## src/rtl/iq_byte_sequencer_if.sv

```systemverilog
// Byte-FIFO / I-FIFO / Q-FIFO handshake bundle for iq_byte_sequencer.
//   in_dout, in_empty : head byte and empty flag of the FWFT input byte FIFO
//   in_rd_en          : pop strobe into the input FIFO
//   i_din, i_wr_en    : I sample and push strobe into the I FIFO
//   q_din, q_wr_en    : Q sample and push strobe into the Q FIFO
//   i_full, q_full    : output FIFO full flags
// master = sequencer side, slave = FIFO side.
interface iq_byte_sequencer_if #(
    parameter int DATA_WIDTH = 32
);
    logic [7:0]            in_dout;
    logic                  in_empty;
    logic                  in_rd_en;
    logic [DATA_WIDTH-1:0] i_din;
    logic                  i_wr_en;
    logic                  i_full;
    logic [DATA_WIDTH-1:0] q_din;
    logic                  q_wr_en;
    logic                  q_full;

    modport master (
        input  in_dout, in_empty, i_full, q_full,
        output in_rd_en, i_din, i_wr_en, q_din, q_wr_en
    );

    modport slave (
        output in_dout, in_empty, i_full, q_full,
        input  in_rd_en, i_din, i_wr_en, q_din, q_wr_en
    );
endinterface

```

## src/rtl/iq_byte_sequencer.sv

```systemverilog
// Pops raw bytes from the input byte FIFO, assembles each 4-byte group
// (I lo, I hi, Q lo, Q hi) into a signed 16-bit I/Q pair, quantizes both
// to DATA_WIDTH by a left shift of BITS, and pushes them in lockstep into
// the I and Q FIFOs. Sustains one byte per cycle.
// Ports:
//   clock      : system clock, rising edge
//   reset      : asynchronous, active-low
//   enable     : when low no pops and no pushes; partial state held
//   clear      : synchronous; drops partial pair, zeroes pair_count
//   fifo       : byte/I/Q FIFO handshake bundle (master side)
//   pair_count : I/Q pairs pushed since reset/clear (wraps silently)
//
// state | meaning
// S_B0  | awaiting I low byte
// S_B1  | awaiting I high byte
// S_B2  | awaiting Q low byte
// S_B3  | awaiting Q high byte
// S_WR  | pair complete, awaiting space in both output FIFOs
module iq_byte_sequencer #(
    parameter int DATA_WIDTH = 32,
    parameter int BITS       = 10
) (
    input  logic                clock,
    input  logic                reset,
    input  logic                enable,
    input  logic                clear,
    iq_byte_sequencer_if.master fifo,
    output logic [31:0]         pair_count
);

    typedef enum logic [2:0] {
        S_B0,
        S_B1,
        S_B2,
        S_B3,
        S_WR
    } state_t;

    state_t      state, state_nxt;
    logic [7:0]  byte0, byte1, byte2, byte3;
    logic        rd_ok, wr_ok;
    logic        pop, push;

    logic [15:0]           i_raw, q_raw;
    logic [DATA_WIDTH-1:0] i_ext, q_ext;

    assign rd_ok = enable & ~clear & ~fifo.in_empty;
    assign wr_ok = enable & ~clear & ~fifo.i_full & ~fifo.q_full;

    always_ff @(posedge clock or negedge reset) begin
        if (!reset) begin
            state <= S_B0;
        end else begin
            state <= state_nxt;
        end
    end

    // clear needs no explicit gating of pop/push: rd_ok and wr_ok already
    // include it, so only the next state has to be overridden.
    always_comb begin
        state_nxt = state;
        pop       = 1'b0;
        push      = 1'b0;
        case (state)
            S_B0: if (rd_ok) begin pop = 1'b1; state_nxt = S_B1; end
            S_B1: if (rd_ok) begin pop = 1'b1; state_nxt = S_B2; end
            S_B2: if (rd_ok) begin pop = 1'b1; state_nxt = S_B3; end
            S_B3: if (rd_ok) begin pop = 1'b1; state_nxt = S_WR; end
            S_WR: begin
                if (wr_ok) begin
                    push = 1'b1;
                    // Overlap the first byte of the next pair with the push
                    // so the stream runs at one byte per cycle.
                    if (rd_ok) begin
                        pop       = 1'b1;
                        state_nxt = S_B1;
                    end else begin
                        state_nxt = S_B0;
                    end
                end
            end
            default: state_nxt = S_B0;
        endcase
        if (clear) begin
            state_nxt = S_B0;
        end
    end

    // Strobes are masked by reset so they drop the instant reset asserts,
    // not just once the state register has been forced back to S_B0.
    assign fifo.in_rd_en = pop & reset;
    assign fifo.i_wr_en  = push & reset;
    assign fifo.q_wr_en  = push & reset;

    always_ff @(posedge clock or negedge reset) begin
        if (!reset) begin
            byte0 <= 8'h00;
            byte1 <= 8'h00;
            byte2 <= 8'h00;
            byte3 <= 8'h00;
        end else if (pop) begin
            case (state)
                S_B0, S_WR: byte0 <= fifo.in_dout;
                S_B1:       byte1 <= fifo.in_dout;
                S_B2:       byte2 <= fifo.in_dout;
                S_B3:       byte3 <= fifo.in_dout;
                default:    ;
            endcase
        end
    end

    always_ff @(posedge clock or negedge reset) begin
        if (!reset) begin
            pair_count <= 32'd0;
        end else if (clear) begin
            pair_count <= 32'd0;
        end else if (push) begin
            pair_count <= pair_count + 32'd1;
        end
    end

    assign i_raw = {byte1, byte0};
    assign q_raw = {byte3, byte2};
    assign i_ext = {{(DATA_WIDTH-16){i_raw[15]}}, i_raw};
    assign q_ext = {{(DATA_WIDTH-16){q_raw[15]}}, q_raw};

    assign fifo.i_din = i_ext << BITS;
    assign fifo.q_din = q_ext << BITS;

endmodule

```

## src/flat_wrapper.sv

```systemverilog
// flat-port wrapper written by rule: the top's interface ports become plain ports
module iq_byte_sequencer_flat 
#(
    parameter int DATA_WIDTH = 32,
    parameter int BITS       = 10
)
  (clock, reset, enable, clear, pair_count, fifo_in_dout, fifo_in_empty, fifo_i_full, fifo_q_full, fifo_in_rd_en, fifo_i_din, fifo_i_wr_en, fifo_q_din, fifo_q_wr_en);
  iq_byte_sequencer_if #(.DATA_WIDTH(DATA_WIDTH)) fifo_i ();
  input  logic clock;
  input  logic reset;
  input  logic enable;
  input  logic clear;
  output logic [31:0] pair_count;
  input wire logic [$bits(fifo_i.in_dout)-1:0] fifo_in_dout;
  input wire logic [$bits(fifo_i.in_empty)-1:0] fifo_in_empty;
  input wire logic [$bits(fifo_i.i_full)-1:0] fifo_i_full;
  input wire logic [$bits(fifo_i.q_full)-1:0] fifo_q_full;
  output wire logic [$bits(fifo_i.in_rd_en)-1:0] fifo_in_rd_en;
  output wire logic [$bits(fifo_i.i_din)-1:0] fifo_i_din;
  output wire logic [$bits(fifo_i.i_wr_en)-1:0] fifo_i_wr_en;
  output wire logic [$bits(fifo_i.q_din)-1:0] fifo_q_din;
  output wire logic [$bits(fifo_i.q_wr_en)-1:0] fifo_q_wr_en;
  assign fifo_i.in_dout = fifo_in_dout;
  assign fifo_i.in_empty = fifo_in_empty;
  assign fifo_i.i_full = fifo_i_full;
  assign fifo_i.q_full = fifo_q_full;
  assign fifo_in_rd_en = fifo_i.in_rd_en;
  assign fifo_i_din = fifo_i.i_din;
  assign fifo_i_wr_en = fifo_i.i_wr_en;
  assign fifo_q_din = fifo_i.q_din;
  assign fifo_q_wr_en = fifo_i.q_wr_en;
  iq_byte_sequencer #(.DATA_WIDTH(DATA_WIDTH), .BITS(BITS)) u_core (.clock(clock), .reset(reset), .enable(enable), .clear(clear), .fifo(fifo_i), .pair_count(pair_count));
endmodule
```

## config.mk

```make
export PLATFORM = asap7
export DESIGN_NAME = iq_byte_sequencer_flat
export DESIGN_NICKNAME = d
export VERILOG_FILES = /design/src/rtl/iq_byte_sequencer_if.sv /design/src/rtl/iq_byte_sequencer.sv /design/src/flat_wrapper.sv
export SDC_FILE = /design/constraint.sdc
export NUM_CORES = 1
export LEC_CHECK = 0
export BUFFER_PORTS_ARGS = -buffer_cell BUFx2_ASAP7_75t_R
export CORE_MARGIN = 1
export CORE_UTILIZATION = 35
export CORNER = TC
export DETAILED_ROUTE_END_ITERATION = 8
export PLACE_DENSITY = 0.56
export SLEW_MARGIN = 30
export SYNTH_ARGS = -nofsm -noshare
export SYNTH_HDL_FRONTEND = slang
export SYNTH_SLANG_ARGS = --single-unit
```

## constraint.sdc

```tcl
# times in ps, capacitances in fF
create_clock -name clock -period 780 [get_ports clock]
set_input_delay 117 -clock clock [delete_from_list [all_inputs] [get_ports clock]]
set_output_delay 117 -clock clock [all_outputs]
set_load 3 [all_outputs]
```

==> run metrics, run 1 <==
slew margin rel. 0.4436; Final Hold Vio Count 0; R2R setup slack 408 ps; critical path arrival 348 ps; period utilization 0.5957; commonest register cell after synthesis DFFASRHQNx1; Synth warnings 1; via-per-instance ratio 5.946; GRT Total Usage 0.06720; Num CTS Buffers 9; Mapped Cells 392; worst r2r src u_core.state[1]$_DFFE_PN0P_; fin crit period 464.6 ps; die width 14.28 um; VDD IR-drop max 0.8069 mV; core area 148.3 sq um; total power 0.2431 mW; max-cap viol count 0; Layout Cells excl Fill 633; FF/Latch Area 25.40 sq um; Max Clock Freq 2.152 GHz; # diodes 0; Clock Latency Late Sink 63 ps; number of synthesized register bits 67; number of DRC markers in iteration 0 95; Avg Cell Area, Syn 0.1346 sq um; num rows 45; clk buf depth 2; Worst R2R End u_core.pair_count[20]$_DFFE_PN0P_; port bufs 93; cts hold-fix bufs 0; # DRC 0; area of the multi-input gates 20.63 sq um; Root Buffer BUFx4; R2R cell count 5; Post-CTS Setup Bufs 0; post-synthesis simple-gate area fraction 0.2277; Setup violations, final 0; Min-Delay Path Class primary input to async pin; DRT Wirelength 1098 um; Leak 47.66 nW; outcome finished, final reports clean; asr flop ratio synth 1.000; WL/cell 1.735 um; DP Cell Count 615; Pins Over Slew Limit 0; post-synth cell types 30; Critical Path RT 663 ps; setup_tns 0 ps; critical path type register to output pin; CTS tree done; mapped cell area 52.77 sq um; placer's final routability congestion estimate 0.5443; GR Overflow Total 0; routed vias 3764; area delta synth->final 23.18%; largest family of logic cells by synthesized area simple AND/OR/NAND/NOR gates; post_cts resized 0; Worst-path clk slew 22 ps; sequential fraction of the synthesis area 0.4813; complex-gate fraction of the synthesized area 0.1205; adder-cell area share of the yosys netlist 0; fillcell total 785; CP Capture Type output pin; vias in the first global route 3540; antenna viol nets, final 0; Util after Layout 0.4383; pre-CTS setup slack 322.1 ps; share of post-route cells with drive strength above 1 0.2983; RSZ-0062 raised after global routing false; CTS H-Tree Depth 3; Nets 553; Layout Skew 3.640 ps; DR pass1 iterations 4; first-pass GRT wire length 1774 um; pwr/cell area 3740 nW/um^2; Yosys top cell by area DFFASRHQNx1; XOR/XNOR Fraction of Synth Area 0.04283; share of the synthesized area in the top cell type 0.4813; largest net degree at the start of global routing 46; Startpoint Class register; Post-DP HPWL 814.6 um; Clock Sinks 67; die area 203.9 sq um; Tightest Pin Transition 178.1 ps; initial core utilization 0.3558; CP max FO 24; final setup margin 315.4 ps; IO Count 114; die height 14.28 um; top post-synthesis cells by area DFFASRHQNx1 48%, AO21x1 6.0%, INVx1 5.8%, BUFx2 5.3%, OR4x1 4.8%
[synthesized netlist by cell type, drive strengths merged, types with 7 or more instances]
master	number
NOR2	27
INV	71
BUF	46
OA21	8
OR3	21
AO21	36
OAI21	10
OR4	25
XNOR2	14
DFFASRHQN	67
NAND2	10
AND3	14
OR5	7
AND2	15
[kinds of logic (layout without fill, tap and decap cells)]
kind of cell | count (synthesis) | in the layout
compound gates | 64 | 64
xor+xnor | 14 | 14
buf+inv | 117 | 183
flops | 67 | 67
other cells | 2 | 87
simple gates | 128 | 128
[critical path, stage by stage (launching register included)]
cell         delay [ps]
DFFASRHQNx1          78
NAND2x1              21
OR5x1               115
NOR2x1               33
BUFx2                32
[per-layer routing]
layer / share of wire / vias to the layer above / routed length, um / track usage
M7: 0 / - / 0 / 0
M6: 0 / 0 / 0 / 0
M5: 0.042 / 0 / 46 / 0.02790
M4: 0.087 / 61 / 95 / 0.02256
M3: 0.44 / 243 / 488 / 0.1209
M2: 0.43 / 2014 / 468 / 0.1603
M1: - / 1446 / - / -
[cells in the final DEF (no fill, tap or decap), types with 2 or more instances in the layout]
cell type    synthesis  final
OR5x1                7      7
OA211x2              5      5
AO21x1              36     36
INVx3                0      2
OR2x2                6      6
BUFx4                0      9
TIEHIx1              1     67
XNOR2x2             13     13
NOR2x1              27     27
OAI21x1             10     10
NAND2x1              9      9
AOI21x1              4      4
BUFx12f              0      2
INVx1               70     70
OR4x1               25     25
OR3x1               20     20
BUFx8                0      2
AND3x1              14     14
BUFx2               38     93
DFFASRHQNx1         67     67
OA21x2               8      8
AND2x2              14     14
TIELOx1              1     20
BUFx10               0      3
[sequential cells by signal, indices dropped and copies added, names as in the netlist]
name,flops
u_core.pair_count,32
u_core.byte0,8
u_core.byte2,8
u_core.byte3,8
u_core.byte1,8
u_core.state,3
[how the worst max path moves through the flow]
| stage | endpoint | depth (start not counted) | startpoint |
|---|---|---|---|
| finish | fifo_q_wr_en | 4 | u_core.state[1]$_DFFE_PN0P_ |
| floorplan | fifo_q_wr_en | 5 | fifo_i_full |
| detailed placement | fifo_q_wr_en | 5 | fifo_i_full |
| CTS | fifo_q_wr_en | 4 | u_core.state[1]$_DFFE_PN0P_ |
| global route | fifo_q_wr_en | 4 | u_core.state[1]$_DFFE_PN0P_ |
| global placement | fifo_q_wr_en | 5 | fifo_i_full |
[area by class of cell]
cell class | count | share of cell area
clock inverters | 2 | 0.002243
repair buffers | 96 | 0.1137
tie cells | 87 | 0.05855
multi-input cells | 206 | 0.3174
inverters | 71 | 0.04800
clock buffers | 14 | 0.02894
well taps | 90 | 0.04038
flip-flops and latches | 67 | 0.3908
[report_power, final]
group / switching, mW / internal [mW] / leakage [nW] / total (mW)
registers: 0.00795 / 0.0845 / 10.5 / 0.0925
clock network: 0.0366 / 0.0462 / 2.63 / 0.0828
logic: 0.0394 / 0.0284 / 34.6 / 0.0678
[metrics by stage]
step                      instance area, sq um  hold WS [ps]
after floorplan                          56.48         61.99
after global placement                   62.45         65.87
after detailed placement                 62.45         65.55
after CTS                                64.47         65.22
after global routing                     65.00         42.55
final                                    65.00         45.58
(Power assumes the default switching activity.)
==> run 2, diff against run 1 <==
Clock period 780 ps to 430 ps, I/O delays scaled along.
==> run metrics, run 2 (same netlist as run 1, synthesis figures left out) <==
outcome finished, final reports clean; R2R cell count 6 (+1); Post-CTS Setup Bufs 0 (unchanged); antenna viol nets, final 0 (unchanged); CP Capture Type output pin; setup_tns 0 ps (unchanged); vias in the first global route 3599 (+1.7%); first-pass GRT wire length 1842 um (+3.8%); Tightest Pin Transition 172.1 ps (-5.988 ps); fin crit period 386.0 ps; critical path arrival 322 ps (-26 ps); Num CTS Buffers 9 (unchanged); area delta synth->final 22.52%; DR pass1 iterations 4 (unchanged); Post-DP HPWL 845.4 um (+3.8%); commonest non-fill, non-tap cell in the layout BUFx2; GR Overflow Total 0 (unchanged); via-per-instance ratio 6.092 (+2.4%); # diodes 0 (unchanged); Worst-path clk slew 23 ps (about the same); CTS H-Tree Depth 3 (unchanged); post_cts resized 0 (unchanged); Clock Sinks 67 (unchanged); cts hold-fix bufs 0 (unchanged); VDD IR-drop max 1.567 mV (+94%); Setup violations, final 0 (unchanged); initial core utilization 0.3558 (unchanged); die area 203.9 sq um (unchanged); RSZ-0062 raised after global routing false; Leak 47.15 nW (-1.1%); Final Hold Vio Count 0 (unchanged); Startpoint Class register; Util after Layout 0.4360 (-0.002360); largest net degree at the start of global routing 56 (+22%); placer's final routability congestion estimate 0.5455 (+0.22%); critical path type register to output pin; Layout Skew 4.408 ps (+0.7686 ps); Pins Over Slew Limit 0 (unchanged); DRT Wirelength 1152 um (+4.9%); WL/cell 1.820 um (+4.9%); die width 14.28 um (unchanged); port bufs 93 (unchanged); # DRC 0 (unchanged); core area 148.3 sq um (unchanged); share of post-route cells with drive strength above 1 0.2983 (unchanged); pwr/cell area 6816 nW/um^2 (+82%); max-cap viol count 0 (unchanged); number of DRC markers in iteration 0 98 (+3.2%); Min-Delay Path Class primary input to async pin; clk buf depth 2 (unchanged); Max Clock Freq 2.590 GHz; die height 14.28 um (unchanged); routed vias 3856 (+2.4%); IO Count 114 (unchanged); fillcell total 812 (+3.4%); Root Buffer BUFx4; Clock Latency Late Sink 63 ps (about the same); CP max FO 17 (-29%); most frequent cells in the layout 93 x BUFx2, 70 x INVx1, 67 x DFFASRHQNx1, 67 x TIEHIx1, 36 x AO21x1; period utilization 0.8978; Most flops, register u_core.pair_count; Critical Path RT 366 ps (-298 ps); slew margin rel. 0.4623 (+0.01871); FF/Latch Area 25.40 sq um (unchanged); CTS tree done; num rows 45 (unchanged); area of the multi-input gates 20.63 sq um (unchanged); GRT Total Usage 0.06994 (+0.002737); max reg flops 32 (unchanged); Nets 553 (unchanged)
## run 2: where the power goes
part	total (mW)	switching [mW]	internal, mW
logic	0.122	0.0714	0.0504
clock network	0.151	0.0672	0.0838
registers	0.168	0.0144	0.153
## run 2: through the flow
| stage | cell area (sq um) | hold WS, ps | cells | total power, mW | worst slack [ps] |
|---|---|---|---|---|---|
| floorplan | 56.48 | 43.34 | 477 | 0.2629 | 122.4 |
| global placement | 62.62 | 68.86 | 617 | 0.2939 | 79.03 |
| detailed placement | 62.62 | 67.85 | 617 | 0.2945 | 74.46 |
| CTS | 64.65 | 3.416 | 633 | 0.4453 | 42.12 |
| global route | 64.65 | 2.605 | 633 | 0.4582 | 30.58 |
| finish | 64.65 | 4.665 | 633 | 0.4406 | 43.95 |
## run 2: area by class of cell
type                    count  area share
clock buffers              14     0.02909
clock inverters             2    0.002255
inverters                  71     0.04826
multi-input cells         206      0.3191
flip-flops and latches     67      0.3929
well taps                  90     0.04060
tie cells                  87     0.05886
repair buffers             96      0.1089
## run 2: worst paths after layout
kind                                                      to  slack [ps]                         startpoint
max                                             fifo_q_wr_en          44        u_core.state[1]$_DFFE_PN0P_
max in group asynchronous  u_core.pair_count[28]$_DFFE_PN0P_         307                              reset
min                              u_core.state[2]$_DFFE_PN0P_           5                              reset
min in group clock               u_core.byte1[2]$_DFFE_PN0P_          25                    fifo_in_dout[2]
min reg2reg                u_core.pair_count[20]$_DFFE_PN0P_          69  u_core.pair_count[20]$_DFFE_PN0P_
max reg2reg                 u_core.pair_count[5]$_DFFE_PN0P_          80        u_core.state[1]$_DFFE_PN0P_
## run 2: worst max-delay path, cell delays in order, from the launching register on
cell,delay [ps]
DFFASRHQNx1,78
NAND2x1,21
OR5x1,96
NOR2x1,28
BUFx2,30
## run 2: layer usage
| layer | GRT usage | wire length, um | part of all wire | up-vias |
|---|---|---|---|---|
| M5 | 0.02890 | 47 | 0.041 | 0 |
| M4 | 0.02237 | 80 | 0.069 | 62 |
| M6 | 0 | 0 | 0 | 0 |
| M7 | 0 | 0 | 0 | - |
| M1 | - | - | - | 1445 |
| M2 | 0.1628 | 496 | 0.43 | 2118 |
| M3 | 0.1300 | 528 | 0.46 | 231 |
==> run 3, diff against run 2 <==
Settings changed: HOLD_SLACK_MARGIN set to 6.0.
==> run metrics, run 3 (same netlist as run 1, synthesis figures left out) <==
CTS H-Tree Depth 3 (unchanged); post_cts resized 0 (unchanged); IO Count 114 (unchanged); max reg flops 32 (unchanged); fillcell total 810 (-0.25%); GRT Total Usage 0.06994 (unchanged); vias in the first global route 3599 (unchanged); Num CTS Buffers 9 (unchanged); commonest non-fill, non-tap cell in the layout BUFx2; VDD IR-drop max 1.568 mV (about the same); Clock Latency Late Sink 63 ps (about the same); Post-DP HPWL 845.4 um (unchanged); critical path type register to output pin; DR pass1 iterations 4 (unchanged); Worst-path clk slew 23 ps (about the same); placer's final routability congestion estimate 0.5455 (unchanged); WL/cell 1.817 um (-0.16%); RSZ-0062 raised after global routing false; area delta synth->final 22.66%; Startpoint Class register; CTS tree done; DRT Wirelength 1152 um (unchanged); Tightest Pin Transition 174.7 ps (+2.656 ps); Nets 554 (+0.18%); length of routed M3 wiring 527 um (-0.19%); max-cap viol count 0 (unchanged); setup_tns 0 ps (unchanged); pwr/cell area 6811 nW/um^2 (about the same); share of post-route cells with drive strength above 1 0.2996 (+0.001290); Clock Sinks 67 (unchanged); CP Capture Type output pin; via-per-instance ratio 6.069 (-0.36%); routed vias 3848 (-0.21%); cts hold-fix bufs 1 (+1); M2 Wirelength 492 um (-0.81%); Layout Skew 4.088 ps (-0.3203 ps); M4 wire len 85 um (+6.3%); CP max FO 17 (unchanged); initial core utilization 0.3558 (unchanged); Post-CTS Setup Bufs 0 (unchanged); period utilization 0.8988 (+0.001050); largest net degree at the start of global routing 56 (unchanged); clk buf depth 2 (unchanged); die area 203.9 sq um (unchanged); Root Buffer BUFx4; Util after Layout 0.4365 (+0.0004920); GR Overflow Total 0 (unchanged); Min-Delay Path Class primary input to async pin; final setup margin 43.50 ps (-0.4513 ps); most frequent cells in the layout 94 x BUFx2, 70 x INVx1, 67 x DFFASRHQNx1, 67 x TIEHIx1, 36 x AO21x1; num rows 45 (unchanged); Setup violations, final 0 (unchanged); Leak 47.22 nW (+0.14%); fin crit period 386.5 ps (+0.4513 ps); # diodes 0 (unchanged); core area 148.3 sq um (unchanged); critical path arrival 322 ps (about the same); outcome finished, final reports clean; slew margin rel. 0.4540 (-0.008300); Max Clock Freq 2.587 GHz (-0.12%); first-pass GRT wire length 1842 um (unchanged); Most flops, register u_core.pair_count; Pins Over Slew Limit 0 (unchanged); number of DRC markers in iteration 0 78 (-20%); Final Hold Vio Count 0 (unchanged); Critical Path RT 366 ps (about the same); die height 14.28 um (unchanged); port bufs 93 (unchanged); pre-CTS setup slack 74.46 ps (unchanged); antenna viol nets, final 0 (unchanged); die width 14.28 um (unchanged); # DRC 0 (unchanged)
## run 3: changes by cell type in the layout (fill, tap and decap cells not counted), sizes merged
cell	delta
BUF	+1
## run 3: worst max-delay path: stages (launching register included)
cell and delay [ps]:
DFFASRHQNx1 78, NAND2x1 21, OR5x1 95, NOR2x1 29, BUFx2 31
## run 3: worst paths after layout
| check | startpoint | to | slack (ps) | depth (start not counted) |
|---|---|---|---|---|
| setup / recovery | u_core.state[1]$_DFFE_PN0P_ | fifo_q_wr_en | 44 | 4 |
| max in group asynchronous | reset | u_core.byte0[6]$_DFFE_PN0P_ | 290 | 3 |
| min in group clock | clear | u_core.pair_count[27]$_DFFE_PN0P_ | 25 | 2 |
| hold reg to reg | u_core.pair_count[20]$_DFFE_PN0P_ | u_core.pair_count[20]$_DFFE_PN0P_ | 69 | 1 |
| hold / removal | reset | u_core.state[2]$_DFFE_PN0P_ | 21 | 2 |
| setup reg to reg | u_core.state[1]$_DFFE_PN0P_ | u_core.pair_count[5]$_DFFE_PN0P_ | 81 | 6 |
## run 3: stage by stage
step	total power [mW]	cell area, sq um	cells	hold WS [ps]
final	0.4408	64.72	634	20.79
after global routing	0.4583	64.72	634	17.97
after CTS	0.4455	64.72	634	18.89
after detailed placement	0.2945	62.62	617	67.85
after global placement	0.2939	62.62	617	68.86
after floorplan	0.2629	56.48	477	43.34
## run 3: layer usage
| metal | GRT usage | vias up | share of wire |
|---|---|---|---|
| M7 | 0 | - | 0 |
| M6 | 0 | 0 | 0 |
| M5 | 0.02890 | 0 | 0.041 |
| M4 | 0.02237 | 62 | 0.074 |
| M3 | 0.1300 | 229 | 0.46 |
| M2 | 0.1628 | 2110 | 0.43 |
| M1 | - | 1447 | - |
## run 3: final cells by class
type	count	area [sq um]	area share
Timing Repair Buffer	97	7.115	0.1099
Clock buffer	14	1.881	0.02906
Sequential cell	67	25.40	0.3924
Tap cell	90	2.624	0.04055
Inverter	71	3.120	0.04821
Multi-Input combinational cell	206	20.63	0.3188
Tie cell	87	3.805	0.05880
Clock inverter	2	0.1458	0.002253
## run 3: report_power, final
part           leakage, nW  switching, mW  internal, mW
combinational         34.1         0.0714        0.0505
clock                 2.63         0.0672        0.0838
sequential            10.5         0.0144         0.153
